`config.mk`:
```
export PLATFORM = ihp-sg13g2
export DESIGN_NAME = byte_serial_add_sequencer
export DESIGN_NICKNAME = d
export VERILOG_FILES = /design/src/rtl/byte_serial_add_sequencer_pkg.sv /design/src/rtl/byte_serial_add_sequencer_eight_bit_adder.sv /design/src/rtl/byte_serial_add_sequencer.sv
export SDC_FILE = /design/constraint.sdc
export NUM_CORES = 1
export LEC_CHECK = 0
export BUFFER_PORTS_ARGS = -buffer_cell sg13g2_buf_2
export CELL_PAD_IN_SITES_DETAIL_PLACEMENT = 0
export CELL_PAD_IN_SITES_GLOBAL_PLACEMENT = 1
export CORE_AREA = 24 24 173 176
export DETAILED_ROUTE_END_ITERATION = 8
export DIE_AREA = 0 0 197 200
export HOLD_SLACK_MARGIN = 0.06
export PLACE_DENSITY_LB_ADDON = 0.1
export SETUP_SLACK_MARGIN = 0.15
export SYNTH_ARGS = -nofsm -noshare
export SYNTH_HDL_FRONTEND = slang
export SYNTH_SLANG_ARGS = --single-unit
```
`constraint.sdc`:
```
create_clock -name clk -period 4.2 [get_ports clk]
set_input_delay 0.42 -clock clk [delete_from_list [all_inputs] [get_ports clk]]
set_output_delay 0.42 -clock clk [all_outputs]
set_load 0.01 [all_outputs]
```
`src/rtl/byte_serial_add_sequencer_pkg.sv`:
```
// rtl/byte_serial_add_sequencer_pkg.sv - shared FSM encoding and slice width for the byte-serial adder
package byte_serial_add_sequencer_pkg;

   localparam int BYTE = 8;

   typedef enum logic [1:0] {
      ST_IDLE = 2'd0,
      ST_RUN  = 2'd1,
      ST_DONE = 2'd2
   } state_t;

endpackage

```
`src/rtl/byte_serial_add_sequencer_eight_bit_adder.sv`:
```
// rtl/byte_serial_add_sequencer_eight_bit_adder.sv - the single 8-bit adder slice shared by all passes
module byte_serial_add_sequencer_eight_bit_adder
   import byte_serial_add_sequencer_pkg::*;
(
   input  logic [BYTE-1:0] x,
   input  logic [BYTE-1:0] y,
   input  logic            cy_in,
   output logic [BYTE-1:0] s,
   output logic            cy8
);

   logic [BYTE:0] sum;

   always_comb begin
      sum = {1'b0, x} + {1'b0, y} + {{BYTE{1'b0}}, cy_in};
      s   = sum[BYTE-1:0];
      cy8 = sum[BYTE];
   end

endmodule

```
`src/rtl/byte_serial_add_sequencer.sv`:
```
// rtl/byte_serial_add_sequencer.sv - WIDTH-bit add/sub sequenced one byte per cycle through one slice
module byte_serial_add_sequencer
   import byte_serial_add_sequencer_pkg::*;
#(
   parameter int WIDTH = 32
)
(
   input  logic             clk,
   input  logic             rst,
   input  logic             start,
   input  logic             sub,
   input  logic [WIDTH-1:0] a,
   input  logic [WIDTH-1:0] b,
   output logic             ready,
   output logic             done,
   output logic [WIDTH-1:0] result,
   output logic             cout,
   output logic             overflow,
   output logic             zero
);

   localparam int NBYTES = WIDTH / BYTE;
   localparam int IDX_W  = $clog2(NBYTES);

   state_t             state_q, state_d;
   logic [IDX_W-1:0]   idx_q, idx_d;
   logic [WIDTH-1:0]   a_q, a_d;
   logic [WIDTH-1:0]   b_q, b_d;
   logic               carry_q, carry_d;
   logic               a_sign_q, a_sign_d;
   logic               b_sign_q, b_sign_d;
   logic [WIDTH-1:0]   result_q, result_d;
   logic               cout_q, cout_d;
   logic               ovf_q, ovf_d;
   logic               zero_q, zero_d;

   logic [BYTE-1:0]    slice_x, slice_y, slice_s;
   logic               slice_cy8;
   logic               accept;
   logic               last_pass;

   always_comb begin
      accept    = start && (state_q == ST_IDLE || state_q == ST_DONE);
      last_pass = (idx_q == IDX_W'(NBYTES - 1));
   end

   // Byte mux feeding the shared slice from the current pass index.
   always_comb begin
      slice_x = '0;
      slice_y = '0;
      for (int i = 0; i < NBYTES; i++) begin
         if (idx_q == IDX_W'(i)) begin
            slice_x = a_q[i*BYTE +: BYTE];
            slice_y = b_q[i*BYTE +: BYTE];
         end
      end
   end

   byte_serial_add_sequencer_eight_bit_adder u_slice (
      .x     (slice_x),
      .y     (slice_y),
      .cy_in (carry_q),
      .s     (slice_s),
      .cy8   (slice_cy8)
   );

   always_ff @(posedge clk) begin
      if (rst) begin
         state_q <= ST_IDLE;
      end else begin
         state_q <= state_d;
      end
   end

   always_comb begin
      state_d = state_q;
      case (state_q)
         ST_IDLE: if (start)     state_d = ST_RUN;
         ST_RUN:  if (last_pass) state_d = ST_DONE;
         ST_DONE: state_d = start ? ST_RUN : ST_IDLE;
         default: state_d = ST_IDLE;
      endcase
   end

   always_comb begin
      ready = (state_q == ST_IDLE) || (state_q == ST_DONE);
      done  = (state_q == ST_DONE);
   end

   // Subtraction is folded in at accept time: B' = ~b and carry-in = 1.
   always_comb begin
      idx_d    = idx_q;
      a_d      = a_q;
      b_d      = b_q;
      carry_d  = carry_q;
      a_sign_d = a_sign_q;
      b_sign_d = b_sign_q;
      result_d = result_q;
      cout_d   = cout_q;
      ovf_d    = ovf_q;
      zero_d   = zero_q;
      if (accept) begin
         a_d      = a;
         b_d      = sub ? ~b : b;
         carry_d  = sub;
         a_sign_d = a[WIDTH-1];
         b_sign_d = sub ? ~b[WIDTH-1] : b[WIDTH-1];
         idx_d    = '0;
      end else if (state_q == ST_RUN) begin
         for (int i = 0; i < NBYTES; i++) begin
            if (idx_q == IDX_W'(i)) begin
               result_d[i*BYTE +: BYTE] = slice_s;
            end
         end
         carry_d = slice_cy8;
         if (last_pass) begin
            idx_d  = '0;
            cout_d = slice_cy8;
            zero_d = ~|result_d;
            ovf_d  = (a_sign_q == b_sign_q) && (result_d[WIDTH-1] != a_sign_q);
         end else begin
            idx_d = idx_q + IDX_W'(1);
         end
      end
   end

   always_ff @(posedge clk) begin
      if (rst) begin
         idx_q    <= '0;
         a_q      <= '0;
         b_q      <= '0;
         carry_q  <= 1'b0;
         a_sign_q <= 1'b0;
         b_sign_q <= 1'b0;
         result_q <= '0;
         cout_q   <= 1'b0;
         ovf_q    <= 1'b0;
         zero_q   <= 1'b1;
      end else begin
         idx_q    <= idx_d;
         a_q      <= a_d;
         b_q      <= b_d;
         carry_q  <= carry_d;
         a_sign_q <= a_sign_d;
         b_sign_q <= b_sign_d;
         result_q <= result_d;
         cout_q   <= cout_d;
         ovf_q    <= ovf_d;
         zero_q   <= zero_d;
      end
   end

   always_comb begin
      result   = result_q;
      cout     = cout_q;
      overflow = ovf_q;
      zero     = zero_q;
   end

endmodule

```
`ihp-sg13g2_excerpts/config.mk`:
```
# From ihp-sg13g2/config.mk (excerpt)
# A value set with ?= is a default, which the design's own settings replace.
export DONT_USE_CELLS += \
sg13g2_lgcp_1 \
sg13g2_sighold \
sg13g2_slgcp_1 \
sg13g2_dfrbp_2
export IO_PLACER_V ?= Metal2
export IO_PLACER_H ?= Metal3
export MIN_ROUTING_LAYER    ?= Metal2
export MAX_ROUTING_LAYER    ?= Metal5
```
`ihp-sg13g2_excerpts/tech.lef`:
```
# From ihp-sg13g2/lef/sg13g2_tech.lef (excerpt)
LAYER Metal2
  TYPE ROUTING ;
  DIRECTION VERTICAL ;
  PITCH 0.48 ;
  WIDTH 0.20 ;
END Metal2
LAYER Metal3
  TYPE ROUTING ;
  DIRECTION HORIZONTAL ;
  PITCH 0.42 ;
  WIDTH 0.20 ;
END Metal3
LAYER Metal4
  TYPE ROUTING ;
  DIRECTION VERTICAL ;
  PITCH 0.48 ;
  WIDTH 0.20 ;
END Metal4
LAYER Metal5
  TYPE ROUTING ;
  DIRECTION HORIZONTAL ;
  PITCH 0.42 ;
  WIDTH 0.20 ;
END Metal5
# From ihp-sg13g2/lef/sg13g2_stdcell.lef (excerpt)
SITE CoreSite
  CLASS CORE ;
  SIZE 0.48 BY 3.78 ;
END CoreSite
```
`ihp-sg13g2_excerpts/setRC.tcl`:
```
# From ihp-sg13g2/setRC.tcl (excerpt)
# kohm/um and pF/um, for estimates until the routed wires are extracted.
set_layer_rc -layer Metal2 -resistance 2.53519E-03 -capacitance 1.69121E-04
set_layer_rc -layer Metal3 -resistance 1.54329E-03 -capacitance 1.82832E-04
set_layer_rc -layer Metal4 -resistance 6.31424E-04 -capacitance 1.66454E-04
set_layer_rc -layer Metal5 -resistance 6.84051E-04 -capacitance 8.57431E-05
set_wire_rc -signal -resistance 2.07259E-03 -capacitance 1.73072E-04
set_wire_rc -clock -resistance 2.48603E-03 -capacitance 1.44812E-04
```
`ihp-sg13g2_excerpts/cells.lib`:
```
/* An excerpt, not the whole library; the values are those that the flow read. It holds, for a
   selection of cell families, the type with the most instances after synthesis of run 1. It also
   covers part of the worst setup path after synthesis of run 1. Delay tables are given for some
   arcs of that path. The other tables are samples, cut to their first index points. Everything else
   is left out. */
/* ihp-sg13g2/lib/sg13g2_stdcell_typ_1p20V_25C.lib */
library (sg13g2_stdcell_typ_1p20V_25C) {
  delay_model : table_lookup;
  capacitive_load_unit (1,pf);
  leakage_power_unit : "1pW";
  time_unit : "1ns";
  voltage_unit : "1V";
  nom_temperature : 25;
  nom_voltage : 1.2;
  operating_conditions (sg13g2_stdcell_typ_1p20V_25C) {
    process : 1;
    temperature : 25;
    voltage : 1.2;
  }
  power_lut_template (POWER_7x7ds1) {
    variable_1 : input_transition_time;
    variable_2 : total_output_net_capacitance;
  }
  lu_table_template (TIMING_DELAY_7x7ds1) {
    variable_1 : input_net_transition;
    variable_2 : total_output_net_capacitance;
  }
  power_lut_template (passive_POWER_7x1ds1) {
    variable_1 : input_transition_time;
  }
  cell (sg13g2_a21oi_1) {
    area : 9.072;
    cell_leakage_power : 114.477;
    pin (Y) {
      direction : "output";
      function : "!((A1*A2)+B1)";
    }
    pin (A1) {
      direction : "input";
      capacitance : 0.00301392;
    }
    pin (A2) {
      direction : "input";
      capacitance : 0.00304949;
    }
    pin (B1) {
      direction : "input";
      capacitance : 0.00287829;
    }
  }
  cell (sg13g2_buf_1) {
    area : 7.2576;
    cell_leakage_power : 110.317;
    pin (X) {
      direction : "output";
      function : "A";
    }
    pin (A) {
      direction : "input";
      capacitance : 0.00226339;
    }
  }
  cell (sg13g2_dfrbpq_1) {
    area : 48.9888;
    cell_leakage_power : 510.516;
    pin (Q) {
      direction : "output";
      function : "IQ";
      timing () {
        related_pin : "CLK";
        timing_sense : non_unate;
        timing_type : rising_edge;
        cell_fall (TIMING_DELAY_7x7ds1) {
          index_1 ("0.0186, 0.0966, 0.174, 0.3294, 0.6408, 1.263, 2.5074");
          index_2 ("0.001, 0.0234, 0.039, 0.0648, 0.108, 0.18, 0.3");
          values ( \
            "0.154285, 0.209118, 0.243731, 0.300859, 0.396453, 0.555453, 0.820278", \
            "0.191894, 0.246853, 0.281603, 0.338701, 0.434144, 0.593605, 0.857955", \
            "0.217177, 0.272107, 0.306819, 0.363899, 0.459339, 0.618299, 0.883161", \
            "0.253708, 0.308658, 0.343414, 0.400468, 0.495945, 0.654813, 0.919667", \
            "0.304544, 0.359502, 0.394272, 0.451322, 0.546755, 0.705678, 0.97054", \
            "0.373717, 0.428682, 0.463415, 0.520528, 0.615938, 0.774976, 1.03977", \
            "0.460282, 0.51517, 0.549932, 0.607023, 0.702482, 0.861511, 1.12629" \
          );
        }
      }
    }
    pin (CLK) {
      direction : "input";
      capacitance : 0.00276968;
      internal_power () {
        rise_power (passive_POWER_7x1ds1) {
          index_1 ("0.0186, 0.0966, 0.174");
          values ( \
            "0.0110468, 0.0106605, 0.0106869" \
          );
        }
      }
    }
    pin (D) {
      direction : "input";
      capacitance : 0.00141962;
    }
    pin (RESET_B) {
      direction : "input";
      capacitance : 0.00508666;
    }
    ff (IQ,IQN) {
      clear : "RESET_B'";
      clocked_on : "CLK";
      next_state : "D";
    }
  }
  cell (sg13g2_nand2_1) {
    area : 7.2576;
    cell_leakage_power : 81.2456;
    pin (Y) {
      direction : "output";
      function : "!(A*B)";
    }
    pin (A) {
      direction : "input";
      capacitance : 0.00288593;
    }
    pin (B) {
      direction : "input";
      capacitance : 0.00297812;
    }
  }
  cell (sg13g2_nand4_1) {
    area : 10.8864;
    pin (Y) {
      direction : "output";
      function : "!(A*B*C*D)";
      timing () {
        related_pin : "D";
        timing_sense : negative_unate;
        timing_type : combinational;
        cell_fall (TIMING_DELAY_7x7ds1) {
          index_1 ("0.0186, 0.0966, 0.174, 0.3294, 0.6408, 1.263, 2.5074");
          index_2 ("0.001, 0.0234, 0.039, 0.0648, 0.108, 0.18, 0.3");
          values ( \
            "0.0829563, 0.26089, 0.383439, 0.585524, 0.924268, 1.4886, 2.429", \
            "0.108794, 0.289985, 0.412895, 0.615797, 0.954387, 1.51909, 2.45905", \
            "0.1265, 0.313436, 0.436884, 0.639755, 0.978807, 1.54337, 2.48389", \
            "0.15249, 0.354015, 0.480567, 0.684932, 1.02435, 1.58912, 2.53059", \
            "0.187634, 0.422377, 0.557601, 0.77073, 1.11463, 1.68012, 2.62139", \
            "0.228723, 0.531543, 0.685669, 0.918641, 1.28188, 1.86062, 2.80524", \
            "0.284925, 0.693449, 0.885356, 1.15815, 1.56272, 2.18255, 3.1595" \
          );
        }
      }
    }
    pin (A) {
      direction : "input";
      capacitance : 0.00287103;
    }
    pin (B) {
      direction : "input";
      capacitance : 0.00301034;
    }
    pin (C) {
      direction : "input";
      capacitance : 0.00302907;
    }
    pin (D) {
      direction : "input";
      capacitance : 0.00299934;
    }
  }
  cell (sg13g2_nor2_1) {
    area : 7.2576;
    cell_leakage_power : 82.9235;
    pin (Y) {
      direction : "output";
      function : "!(A+B)";
      internal_power () {
        related_pin : "B";
        rise_power (POWER_7x7ds1) {
          index_1 ("0.0186, 0.0966, 0.174");
          index_2 ("0.001, 0.0234");
          values ( \
            "0.00214703, 0.00254861", \
            "0.00206685, 0.00230515", \
            "0.00221496, 0.00228389" \
          );
        }
      }
    }
    pin (A) {
      direction : "input";
      capacitance : 0.00304068;
    }
    pin (B) {
      direction : "input";
      capacitance : 0.00291906;
    }
  }
  cell (sg13g2_o21ai_1) {
    area : 9.072;
    pin (Y) {
      direction : "output";
      function : "!((A1+A2)*B1)";
      timing () {
        related_pin : "A2";
        timing_sense : negative_unate;
        timing_type : combinational;
        cell_rise (TIMING_DELAY_7x7ds1) {
          index_1 ("0.0186, 0.0966, 0.174, 0.3294, 0.6408, 1.263, 2.5074");
          index_2 ("0.001, 0.0234, 0.039, 0.0648, 0.108, 0.18, 0.3");
          values ( \
            "0.0584838, 0.216364, 0.323736, 0.501108, 0.797254, 1.29094, 2.11355", \
            "0.0878974, 0.251992, 0.359716, 0.537206, 0.834034, 1.32767, 2.1505", \
            "0.108542, 0.286795, 0.394957, 0.572486, 0.869307, 1.3633, 2.186", \
            "0.138326, 0.351492, 0.466028, 0.646014, 0.942668, 1.43697, 2.25916", \
            "0.182284, 0.454787, 0.590403, 0.787454, 1.09313, 1.58775, 2.4096", \
            "0.246029, 0.602823, 0.773941, 1.01491, 1.36082, 1.8818, 2.7062", \
            "0.341258, 0.812032, 1.03885, 1.34698, 1.78162, 2.39048, 3.28783" \
          );
        }
      }
    }
    pin (A1) {
      direction : "input";
      capacitance : 0.00337155;
    }
    pin (A2) {
      direction : "input";
      capacitance : 0.0033406;
    }
    pin (B1) {
      direction : "input";
      capacitance : 0.00320963;
    }
  }
}
```
Cells and area after synthesis of run 1, for the excerpt's cell types
{ "synth_cell_usage": {"columns": ["cell_type", "count", "total_area_um2"], "rows": [
  ["nor2_1", 128, 929.0],
  ["nand2_1", 106, 769.3],
  ["dfrbpq_1", 104, 5094.8],
  ["a21oi_1", 68, 616.9],
  ["buf_1", 43, 312.1],
  ["o21ai_1", 12, 108.9],
  ["nand4_1", 2, 21.8],
  ["types not in the excerpt (27)", 203, 2815.8],
  ["all cells", 666, 10668.5]
]} }

Slew, load and delay along the worst setup path after synthesis of run 1
No wires, ideal clock.
{ "synth_launch": {"path_kind": "flip-flop to flip-flop", "launch_clk_at_ns": 0.0000} }
{ "synth_arcs": {"columns": ["cell_type", "arc", "edge_in_out", "input_transition_ns", "fanout", "load_pF", "cell_delay_ns", "t_out_ns"], "rows": [
  ["dfrbpq_1", "CLK->Q", "rise->fall", 0.0000, 1, 0.0168, 0.1839, 0.1839],
  ["buf_16", "A->X", "fall->fall", 0.0597, 7, 0.0534, 0.0920, 0.2759],
  ["mux4_1", "S0->X", "fall->rise", 0.0272, 5, 0.0236, 0.2612, 0.5372],
  ["a21oi_2", "A2->Y", "rise->fall", 0.1138, 3, 0.0080, 0.0894, 0.6266],
  ["or3_1", "C->X", "fall->fall", 0.0585, 3, 0.0087, 0.1531, 0.7797],
  ["a221oi_1", "B1->Y", "fall->rise", 0.0515, 5, 0.0151, 0.2341, 1.0138],
  ["a22oi_1", "A1->Y", "rise->fall", 0.2554, 2, 0.0086, 0.1588, 1.1726],
  ["xnor2_1", "A->Y", "fall->fall", 0.1149, 7, 0.0207, 0.1977, 1.3703],
  ["a221oi_1", "C1->Y", "fall->rise", 0.1426, 1, 0.0031, 0.1180, 1.4883],
  ["nand4_1", "D->Y", "rise->fall", 0.1094, 1, 0.0032, 0.1292, 1.6175],
  ["o21ai_1", "A2->Y", "fall->rise", 0.0803, 1, 0.0014, 0.0847, 1.7022]
]} }
{ "synth_path_end": {"t_arrival_ns": 1.7022, "required_ns": 4.0711, "slack_ns": 2.3689} }

==> impl_metrics.tcl, run 1 <==
set metrics [dict create \
    critPathKind "reg -> reg" \
    grt_pass1_vias 5271 \
    synthTopCellsByArea "dfrbpq_1 (48%), nor2_1 (8.7%), nand2_1 (7.2%), a21oi_1 (5.8%), mux4_1 (5.7%)" \
    die_y_um 200 \
    stdcell_count 907 \
    cts_buffer_depth 2 \
    drcViolationCount 0 \
    start_kind "flop" \
    rows 39 \
    required_ns 4.37 \
    syn_to_final_growth_pct 22.7 \
    clock-root-buffer "buf_8" \
    synthMuxAreaShare_pct 6.05 \
    max_freq_mhz 400 \
    n_tap_cell 0 \
    cts_tree "done" \
    synth_xor_area_share_pct 6.26 \
    setup_viol 0 \
    rsz0062_at_grt "false" \
    arrival_ns 2.67 \
    cts_buffers 17 \
    wl_um 22900 \
    ys_ff_latch 104 \
    synth_most_common_cell "nor2_1" \
    die_w_um 197 \
    io_pins 105 \
    syn_area_sq_um 10700 \
    dp_hpwl_um 18600 \
    drv_fanout 1 \
    clkLatencyLatePin_ns 0.30 \
    grt_util_all_layers_pct 7.98 \
    avgSynthCellArea_sq_um 16.0 \
    end_kind "flop" \
    nFillCells 1216 \
    worstPathMaxFanout 8 \
    power_mw 2.59 \
    p_leak_nw 613 \
    drt_pass1_iterations 4 \
    fin_crit_ns 2.50 \
    htree_levels 4 \
    io_buffers 104 \
    ant_nets 0 \
    dp.cells 882 \
    cts_setup_buffers 0 \
    slew_headroom_pct 76.2 \
    grt_pass1_wl_um 35800 \
    hold_viol 0 \
    finalWeightedCongestion 0.564 \
    drv_slew 0 \
    drive_above_1_share_pct 13.9 \
    cts_hold_buf 0 \
    grt_max_degree 17 \
    final_nets 969 \
    synth-main-ff-cell "dfrbpq_1" \
    r2r-end "zero" \
    drv_cap 0 \
    synth-seq-area-share_pct 47.8 \
    dieArea_sq_um 39400 \
    final_util_pct 59.7 \
    avgRoutedWirePerCell_um 25.2 \
    drt_iter0_drc 289 \
    synth-compound-area-share_pct 8.52 \
    worstMarginPinSlew_ns 0.596 \
    ys_warn_count 1 \
    vdd_drop_max_mv 2.10 \
    pwr-share-comb_pct 11.0 \
    hold_path_depth 3 \
    synthTopCellsByCount "nor2_1 (128), nand2_1 (106), dfrbpq_1 (104), a21oi_1 (68), nor3_1 (59)" \
    worstHoldPathType "in -> reg" \
    cts.sinks 104 \
    cellPowerDensity_nw_per_um2 198 \
    synth_cells 666 \
    p_switching_mw 0.483 \
    vias 5169 \
    hp-start "a[21]" \
    rr_startpoint "idx_q[1]" \
    status "finished with violations" \
    viasPerCell 5.70 \
    antenna_found_initial 0 \
    cts_resized 0 \
    clkPwrFrac_pct 33.6 \
    finClkSkew_ns 0.00476 \
    overflow 0 \
    synth_simple_gate_area_share_pct 26.5 \
    finalCritPeriodShare_pct 59.6 \
    synth.largest_area_cell "dfrbpq_1" \
    switching_share_pct 18.7 \
    n_antenna_cell 0 \
    r2r_slack_ns 1.70 \
    p_seq_share_pct 55.3 \
    clk_pin_slew_worst_paths_ns 0.03 \
    core_sq_um 21900 \
    initial_core_util_pct 48.6 \
    min_to "a_q[21]" \
    violations "max-fanout violations" \
    synth_comb_area_leader "simple AND/OR/NAND/NOR gates" \
    yosysTopAreaCellShare_pct 47.8 \
    setup_tns_ns 0 \
    p_int_mw 2.10 \
    r2r_cells 10 \
    synth_cell_type_count 34 \
]
[how the worst max path moves through the flow]
stage              from  slack (ns)  endpoint  cells after the start
6_report       idx_q[1]        1.70      zero                     10
3_5_place_dp   idx_q[1]        1.72      zero                     10
5_1_grt        idx_q[1]        1.46      zero                     10
2_1_floorplan  idx_q[1]        2.37      zero                     10
3_3_place_gp   idx_q[1]        1.84      zero                     10
4_1_cts        idx_q[1]        1.72      zero                     10
[sequential cells by signal, indices dropped and copies added (netlist names)]
signal,cells
idx_q,2
b_q,32
a_q,32
carry_q,1
state_q,2
zero,1
overflow,1
cout,1
result,32
[through the flow]
stage / setup slack, ns / instance area [sq um] / hold slack [ns]
4_1_cts: 1.72 / 13100 / 0.276
3_5_place_dp: 1.72 / 12300 / 0.290
3_3_place_gp: 1.84 / 12300 / 0.287
6_report: 1.70 / 13100 / 0.292
5_1_grt: 1.46 / 13100 / 0.268
2_1_floorplan: 2.37 / 11400 / 0.277
[logic make-up after synthesis]
kind of cell    count (synthesis)
simple gates                  347
other cells                     1
mux                            18
compound gates                 94
xor+xnor                       46
buf+inv                        56
flops                         104
[power groups by stage]
| stage | sequential (mW) | clock [mW] | combinational, mW |
|---|---|---|---|
| 6_report | 1.43 | 0.870 | 0.286 |
| 5_1_grt | 1.44 | 0.919 | 0.321 |
| 4_1_cts | 1.43 | 0.884 | 0.285 |
| 3_5_place_dp | 1.44 | 0 | 0.283 |
| 3_3_place_gp | 1.44 | 0 | 0.277 |
| 2_1_floorplan | 1.44 | 0 | 0.202 |
[final cells by class]
type	instances	area, sq um	area share, %
repair buffers	160	1350	10.3
multi-input cells	505	5050	38.6
flip-flops and latches	104	5090	38.9
clock inverters	8	43.5	0.333
clock buffers	17	749	5.73
inverters	9	49.0	0.374
tie cells	104	755	5.77
[metal layers]
metal | wire (um) | up-vias | global-route usage (%) | part of all wire [%]
Metal5 | 1 | - | 0 | 0.0044
Metal4 | 535 | 2 | 0 | 2.3
Metal3 | 9820 | 103 | 12.0 | 43
Metal2 | 12500 | 2330 | 20.9 | 55
Metal1 | - | 2734 | - | -
[cells in the final DEF (no fill, tap or decap), types with 17 or more instances in the layout]
| cell | netlist | final |
|---|---|---|
| inv_1 | 9 | 17 |
| xor2_1 | 34 | 34 |
| nand2_1 | 106 | 106 |
| a21oi_1 | 68 | 68 |
| dfrbpq_1 | 104 | 104 |
| tiehi | 1 | 104 |
| nor2_1 | 128 | 128 |
| nor3_1 | 59 | 59 |
| buf_2 | 0 | 104 |
| buf_1 | 43 | 56 |
[worst max-delay path, cell delays in order (launching register included)]
cell and delay, ns:
dfrbpq_1 0.24, buf_1 0.34, mux4_1 0.34, a21oi_2 0.10, or3_1 0.17, a221oi_1 0.31
a22oi_1 0.19, xnor2_1 0.27, a221oi_1 0.15, nand4_1 0.15, o21ai_1 0.10
Power figures use the tool's default switching activity.
==> inputs of run 2 (changes only) <==
- ABC_AREA: unset -> 1
- CORE_AREA: 24 24 173 176 -> 24 24 185 188
- DIE_AREA: 0 0 197 200 -> 0 0 209 212
- clock period: 4.2 -> 2.3 ns (I/O delays scaled with it)
==> run 2 against run 1 <==
Against the previous run: the flow still finishes with violations (max-fanout violations); first-iteration DRC count is 1.0% lower; critical endpoint unchanged; total power is 88% higher; final cell count is 4.2% higher; final area is 0.30% lower; largest cell class unchanged; largest power group unchanged; hold slack worse by 0.20 ns; clock power is 84% higher; utilization is 8.6 points lower.
==> impl_metrics.tcl, run 2 <==
set metrics [dict create \
    nFillCells 1524 \
    finalCritPeriodShare_pct 92.6 \
    ant_nets 0 \
    worstMarginPinSlew_ns 0.309 \
    synth-seq-area-share_pct 50.2 \
    dp.cells 895 \
    power_mw 4.86 \
    synthTopCellsByArea "dfrbpq_1 (50%), a21oi_1 (10%), o21ai_1 (9.9%), xnor2_1 (5.1%), nand2_1 (4.5%)" \
    fin_crit_ns 2.13 \
    placed_area_sq_um 11900 \
    dieArea_sq_um 44300 \
    start_kind "flop" \
    worstHoldPathType "in -> reg" \
    synth-main-ff-cell "dfrbpq_1" \
    arrival_ns 2.32 \
    synth_cells 666 \
    busiest_layer "Metal2" \
    synth_most_common_cell "a21oi_1" \
    final_cell_mix "buf_2 (115), a21oi_1 (113), o21ai_1 (111)" \
    yosysTopAreaCellShare_pct 50.2 \
    cellPowerDensity_nw_per_um2 373 \
    clkLatencyLatePin_ns 0.31 \
    synth_cell_type_count 29 \
    use_metal2_pct 17.0 \
    overflow 0 \
    io_pins 105 \
    drv_fanout 1 \
    r2r_slack_ns 0.17 \
    slowest_delay_ns 0.23 \
    n_tap_cell 0 \
    drive_above_1_share_pct 19.5 \
    stdcell_area_sq_um 13000 \
    antenna_found_initial 0 \
    cts_hold_buf 0 \
    ys_warn_count 1 \
    crit_chain "nor2_2 -> buf_8 -> inv_8 -> o21ai_1 -> nor2_2 -> nor2b_2 -> o21ai_1 -> nand2_2 -> nand2_2 -> nand2_2 -> nand2_2 -> nand2_2 -> nand2_2 -> xnor2_1 -> buf_2 -> nand2_1 -> o21ai_1 -> nand3_1 -> nand2b_2 -> nor2_2 -> nand3_1 -> nand2_1" \
    syn_to_final_growth_pct 28.5 \
    finClkSkew_ns 0.00865 \
    setup_viol 0 \
    grt_util_all_layers_pct 6.99 \
    io_buffers 104 \
    ys_ff_latch 104 \
    violations "max-fanout violations" \
    p_leak_nw 844 \
    drv_slew 0 \
    avgSynthCellArea_sq_um 15.2 \
    core_sq_um 25500 \
    die_y_um 212 \
    rsz0062_at_grt "true" \
    final_nets 1007 \
    hold_viol 0 \
    htree_levels 4 \
    slew_headroom_pct 87.7 \
    vias 5119 \
    drt_pass1_iterations 4 \
    cts.sinks 104 \
    syn_area_sq_um 10200 \
    grtUsagemetal4_pct 0 \
    required_ns 2.49 \
    wl_um 23200 \
    cp_num_buf_inv 3 \
    synth.largest_area_cell "dfrbpq_1" \
    critPathKind "reg -> reg" \
    max_freq_mhz 469 \
    grtUsagemetal3_pct 11.5 \
    cts_buffer_depth 2 \
    initial_core_util_pct 39.8 \
    final_common_cell "buf_2" \
    avgRoutedWirePerCell_um 24.6 \
    critical_path.most_common_cell "nand2_2" \
    grt_pass1_wl_um 35200 \
    cp_slowest_cell "dfrbpq_2" \
    dp_hpwl_um 18900 \
    viasPerCell 5.42 \
    rows 42 \
    cts_buffers 17 \
    stdcell_count 945 \
    synthTopCellsByCount "a21oi_1 (114), o21ai_1 (111), dfrbpq_1 (104), nand2_1 (63), inv_1 (62)" \
    vdd_drop_max_mv 11.7 \
    drt_iter0_drc 286 \
    grt_pass1_vias 5312 \
    clk_pin_slew_worst_paths_ns 0.03 \
    drcViolationCount 0 \
    die_w_um 209 \
    cp_top_family "simple AND/OR/NAND/NOR gates" \
    grt_max_degree 17 \
    clock-root-buffer "buf_8" \
    worstPathMaxFanout 8 \
    drv_cap 0 \
    finalWeightedCongestion 0.515 \
    n_antenna_cell 0 \
    status "finished with violations" \
    end_kind "flop" \
    cts_tree "done" \
]
run 2: cell count changes after synthesis, sizes merged, moves of 20 or more:
cell   before  now
a21oi      69  115
nor3       59    2
inv         9   66
a22oi       4   24
nand2     107   76
xor2       34    7
nor2      130   32
xnor2      12   36
o21ai      12  111
run 2: worst paths after layout:
path | start | end | cells past startpoint
worst min register to register | a_q[30] | a_q[30] | 2
worst max-delay path | idx_q[0] | zero | 22
worst min-delay path | rst | carry_q | 2
worst max register to register | idx_q[0] | zero | 22
run 2: cells by family (layout without fill, tap and decap cells):
logic type | count (synthesis) | after routing | synth area share (%)
compound gates | 251 | 251 | 22.9
xor+xnor | 43 | 43 | 6.15
simple gates | 151 | 151 | 12.4
other cells | 1 | 104 | 0.0715
flops | 104 | 104 | 50.2
buf+inv | 116 | 292 | 8.26
run 2: report_power, final:
part	switching, mW	internal, mW
Sequential	0.0623	2.61
Combinational	0.359	0.235
Clock	0.543	1.05
run 2: cell type report:
| cell class | count | area (sq um) | area share (%) |
|---|---|---|---|
| multi-input cells | 445 | 4280 | 32.8 |
| repair buffers | 201 | 1730 | 13.3 |
| flip-flops and latches | 104 | 5100 | 39.1 |
| inverters | 66 | 390 | 2.99 |
| clock buffers | 17 | 749 | 5.74 |
| clock inverters | 8 | 43.5 | 0.334 |
| tie cells | 104 | 755 | 5.78 |
run 2: routing by layer:
layer	wire (um)	share of wire, %
Metal2	12100	52
Metal3	10500	45
Metal4	600	2.6
Metal5	39	0.17
run 2: per-stage QoR:
step	utilization (%)	hold slack, ns	setup WS [ns]	setup TNS (ns)
after detailed placement	46.7	0.280	-0.0819	-0.0819
after CTS	50.1	0.0764	0.152	0
after global routing	51.1	0.0531	-0.00362	-0.00362
after floorplan	-	0.266	0.459	0
after global placement	46.7	0.280	-0.0811	-0.0811
final	51.1	0.0915	0.170	0
run 2: repair_timing:
item                                   4_1_cts  5_1_grt
pin swaps                                    3       15
resized for setup                            3       23
endpoints found under the hold margin        0        0
setup buffers                                6       19
setup endpoints to repair                    1       10
==> inputs of run 3 (changes only) <==
- CORE_AREA: 24 24 185 188 -> 24 24 171 174
- DIE_AREA: 0 0 209 212 -> 0 0 195 198
- REMOVE_ABC_BUFFERS: unset -> 1
- clock period: 2.3 -> 2.7 ns (I/O delays scaled with it)
==> run 3 against run 2 <==
Against the previous run: global-route usage up 0.49 points; die area down 13%; sequential power down 15%; critical endpoint unchanged; register-to-register slack better by 0.31 ns; final cell count down 2.4%; fmax down 4.2%; utilization up 7.8 points; non-clock buffer count down 23; clock skew down 0.0016 ns; sequential cell count unchanged; the run still ends with max-fanout violations unresolved; via count down 3.3%.
==> impl_metrics.tcl, run 3 (synthesis results as in run 2) <==
set metrics [dict create \
    status "finished with violations" \
    violations "max-fanout violations" \
    end_kind "flop" \
    drt_iter0_drc 268 \
    final_nets 984 \
    slowest_delay_ns 0.19 \
    grtUsagemetal4_pct 0 \
    drcViolationCount 0 \
    grtUsagemetal3_pct 11.9 \
    io_buffers 104 \
    wl_um 21400 \
    finalWeightedCongestion 0.525 \
    finalCritPeriodShare_pct 82.4 \
    critical_path.most_common_cell "nand2_1" \
    clock-root-buffer "buf_8" \
    fin_crit_ns 2.22 \
    grt_util_all_layers_pct 7.47 \
    n_tap_cell 0 \
    finClkSkew_ns 0.00709 \
    cts_buffers 17 \
    worst_slack_ns 0.476 \
    setup_viol 0 \
    ant_nets 0 \
    die_w_um 195 \
    cts_buffer_depth 2 \
    final_cell_mix "a21oi_1 (114), o21ai_1 (111), buf_2 (108)" \
    viasPerCell 5.37 \
    avgRoutedWirePerCell_um 23.2 \
    htree_levels 4 \
    cellPowerDensity_nw_per_um2 321 \
    ff_latch_area_sq_um 5090 \
    busiest_layer "Metal2" \
    dp_hpwl_um 17300 \
    cp_top_family "simple AND/OR/NAND/NOR gates" \
    vdd_drop_max_mv 7.96 \
    dieArea_sq_um 38600 \
    worstHoldPathType "in -> reg" \
    critPathKind "reg -> reg" \
    drt_pass1_iterations 4 \
    final_util_pct 58.9 \
    clkLatencyLatePin_ns 0.30 \
    vias 4951 \
    grt_pass1_wl_um 33400 \
    final_common_cell "a21oi_1" \
    multiInputGateArea_sq_um 4210 \
    rsz0062_at_grt "false" \
    drv_fanout 1 \
    required_ns 2.88 \
    slew_headroom_pct 85.3 \
    core_sq_um 21700 \
    cp_num_buf_inv 4 \
    grt_pass1_vias 5217 \
    placed_area_sq_um 11900 \
    overflow 0 \
    n_antenna_cell 0 \
    io_pins 105 \
    initial_core_util_pct 46.9 \
    syn_to_final_growth_pct 25.6 \
    arrival_ns 2.40 \
    worstMarginPinSlew_ns 0.367 \
    worstPathMaxFanout 8 \
    cts_hold_buf 0 \
    p_leak_nw 614 \
    cts.sinks 104 \
    drive_above_1_share_pct 16.6 \
    use_metal2_pct 18.7 \
    dpl_worst_slack_ns 0.367 \
    hold_viol 0 \
    cp_slowest_cell "dfrbpq_1" \
    drv_cap 0 \
    start_kind "flop" \
    die_y_um 198 \
    nFillCells 1243 \
    max_freq_mhz 450 \
    antenna_found_initial 0 \
    clk_pin_slew_worst_paths_ns 0.03 \
    cts_tree "done" \
    drv_slew 0 \
    rows 39 \
    stdcell_area_sq_um 12700 \
    grt_max_degree 17 \
]
-- run 3: cell count changes in the layout (fill, tap and decap cells not counted), sizes merged --
| cell | before | now |
|---|---|---|
| buf | 218 | 195 |
-- run 3: worst register-to-register path: stages (launching register included) --
cell and delay, ns:
dfrbpq_1 0.19, buf_2 0.13, nand2_2 0.11, inv_4 0.07, nand2_1 0.04, nand2_1 0.05, nor2_1 0.09, nor2b_1 0.14
o21ai_1 0.12, buf_1 0.10, nand2b_1 0.05, nand2_2 0.09, nand2_1 0.06, nand2_1 0.07, inv_1 0.07, nand3_1 0.07
nand2b_1 0.10, nor2_1 0.08, nand2_1 0.08, nor2_2 0.05, nand2_1 0.05, nor2_1 0.08, nand2b_2 0.06, nor2_2 0.05
nand3_1 0.07, nand2_1 0.04
-- run 3: power by group --
group | internal, mW | total [mW] | switching [mW]
clock | 0.895 | 1.35 | 0.450
combinational | 0.189 | 0.478 | 0.289
sequential | 2.22 | 2.27 | 0.0477
total | 3.31 | 4.10 | 0.787
-- run 3: metal layers --
metal / part of all wire, % / routed length [um]
Metal2: 53 / 11300
Metal3: 44 / 9470
Metal4: 2.7 / 578
Metal5: 0.19 / 40
-- run 3: path summary, 6_finish.rpt --
path	from	endpoint	slack [ns]	cells past startpoint
min reg2reg	a_q[4]	a_q[4]	0.29	2
max reg2reg	idx_q[0]	zero	0.48	25
min	rst	carry_q	0.15	2
max	idx_q[0]	zero	0.48	25
-- run 3: metrics by stage --
stage | hold slack, ns | TNS [ns] | total power, mW | cells
detailed placement | 0.281 | 0 | 2.75 | 889
finish | 0.147 | 0 | 4.10 | 922
global placement | 0.280 | 0 | 2.74 | 889
floorplan | 0.267 | -0.990 | 2.57 | 719
CTS | 0.130 | 0 | 4.11 | 914
global route | 0.129 | 0 | 4.25 | 922
-- run 3: layout make-up --
class | instances | share of cell area, %
multi-input combinational | 445 | 33.0
timing repair buffer | 178 | 11.8
tie | 104 | 5.92
clock inverter | 8 | 0.342
clock buffer | 17 | 5.88
sequential | 104 | 40.0
inverter | 66 | 3.05
-- run 3: repair_timing --
action / CTS / global route
gates resized for setup: 0 / 2
setup buffers: 0 / 8
endpoints found under the setup margin: 0 / 1
endpoints found under the hold margin: 0 / 0
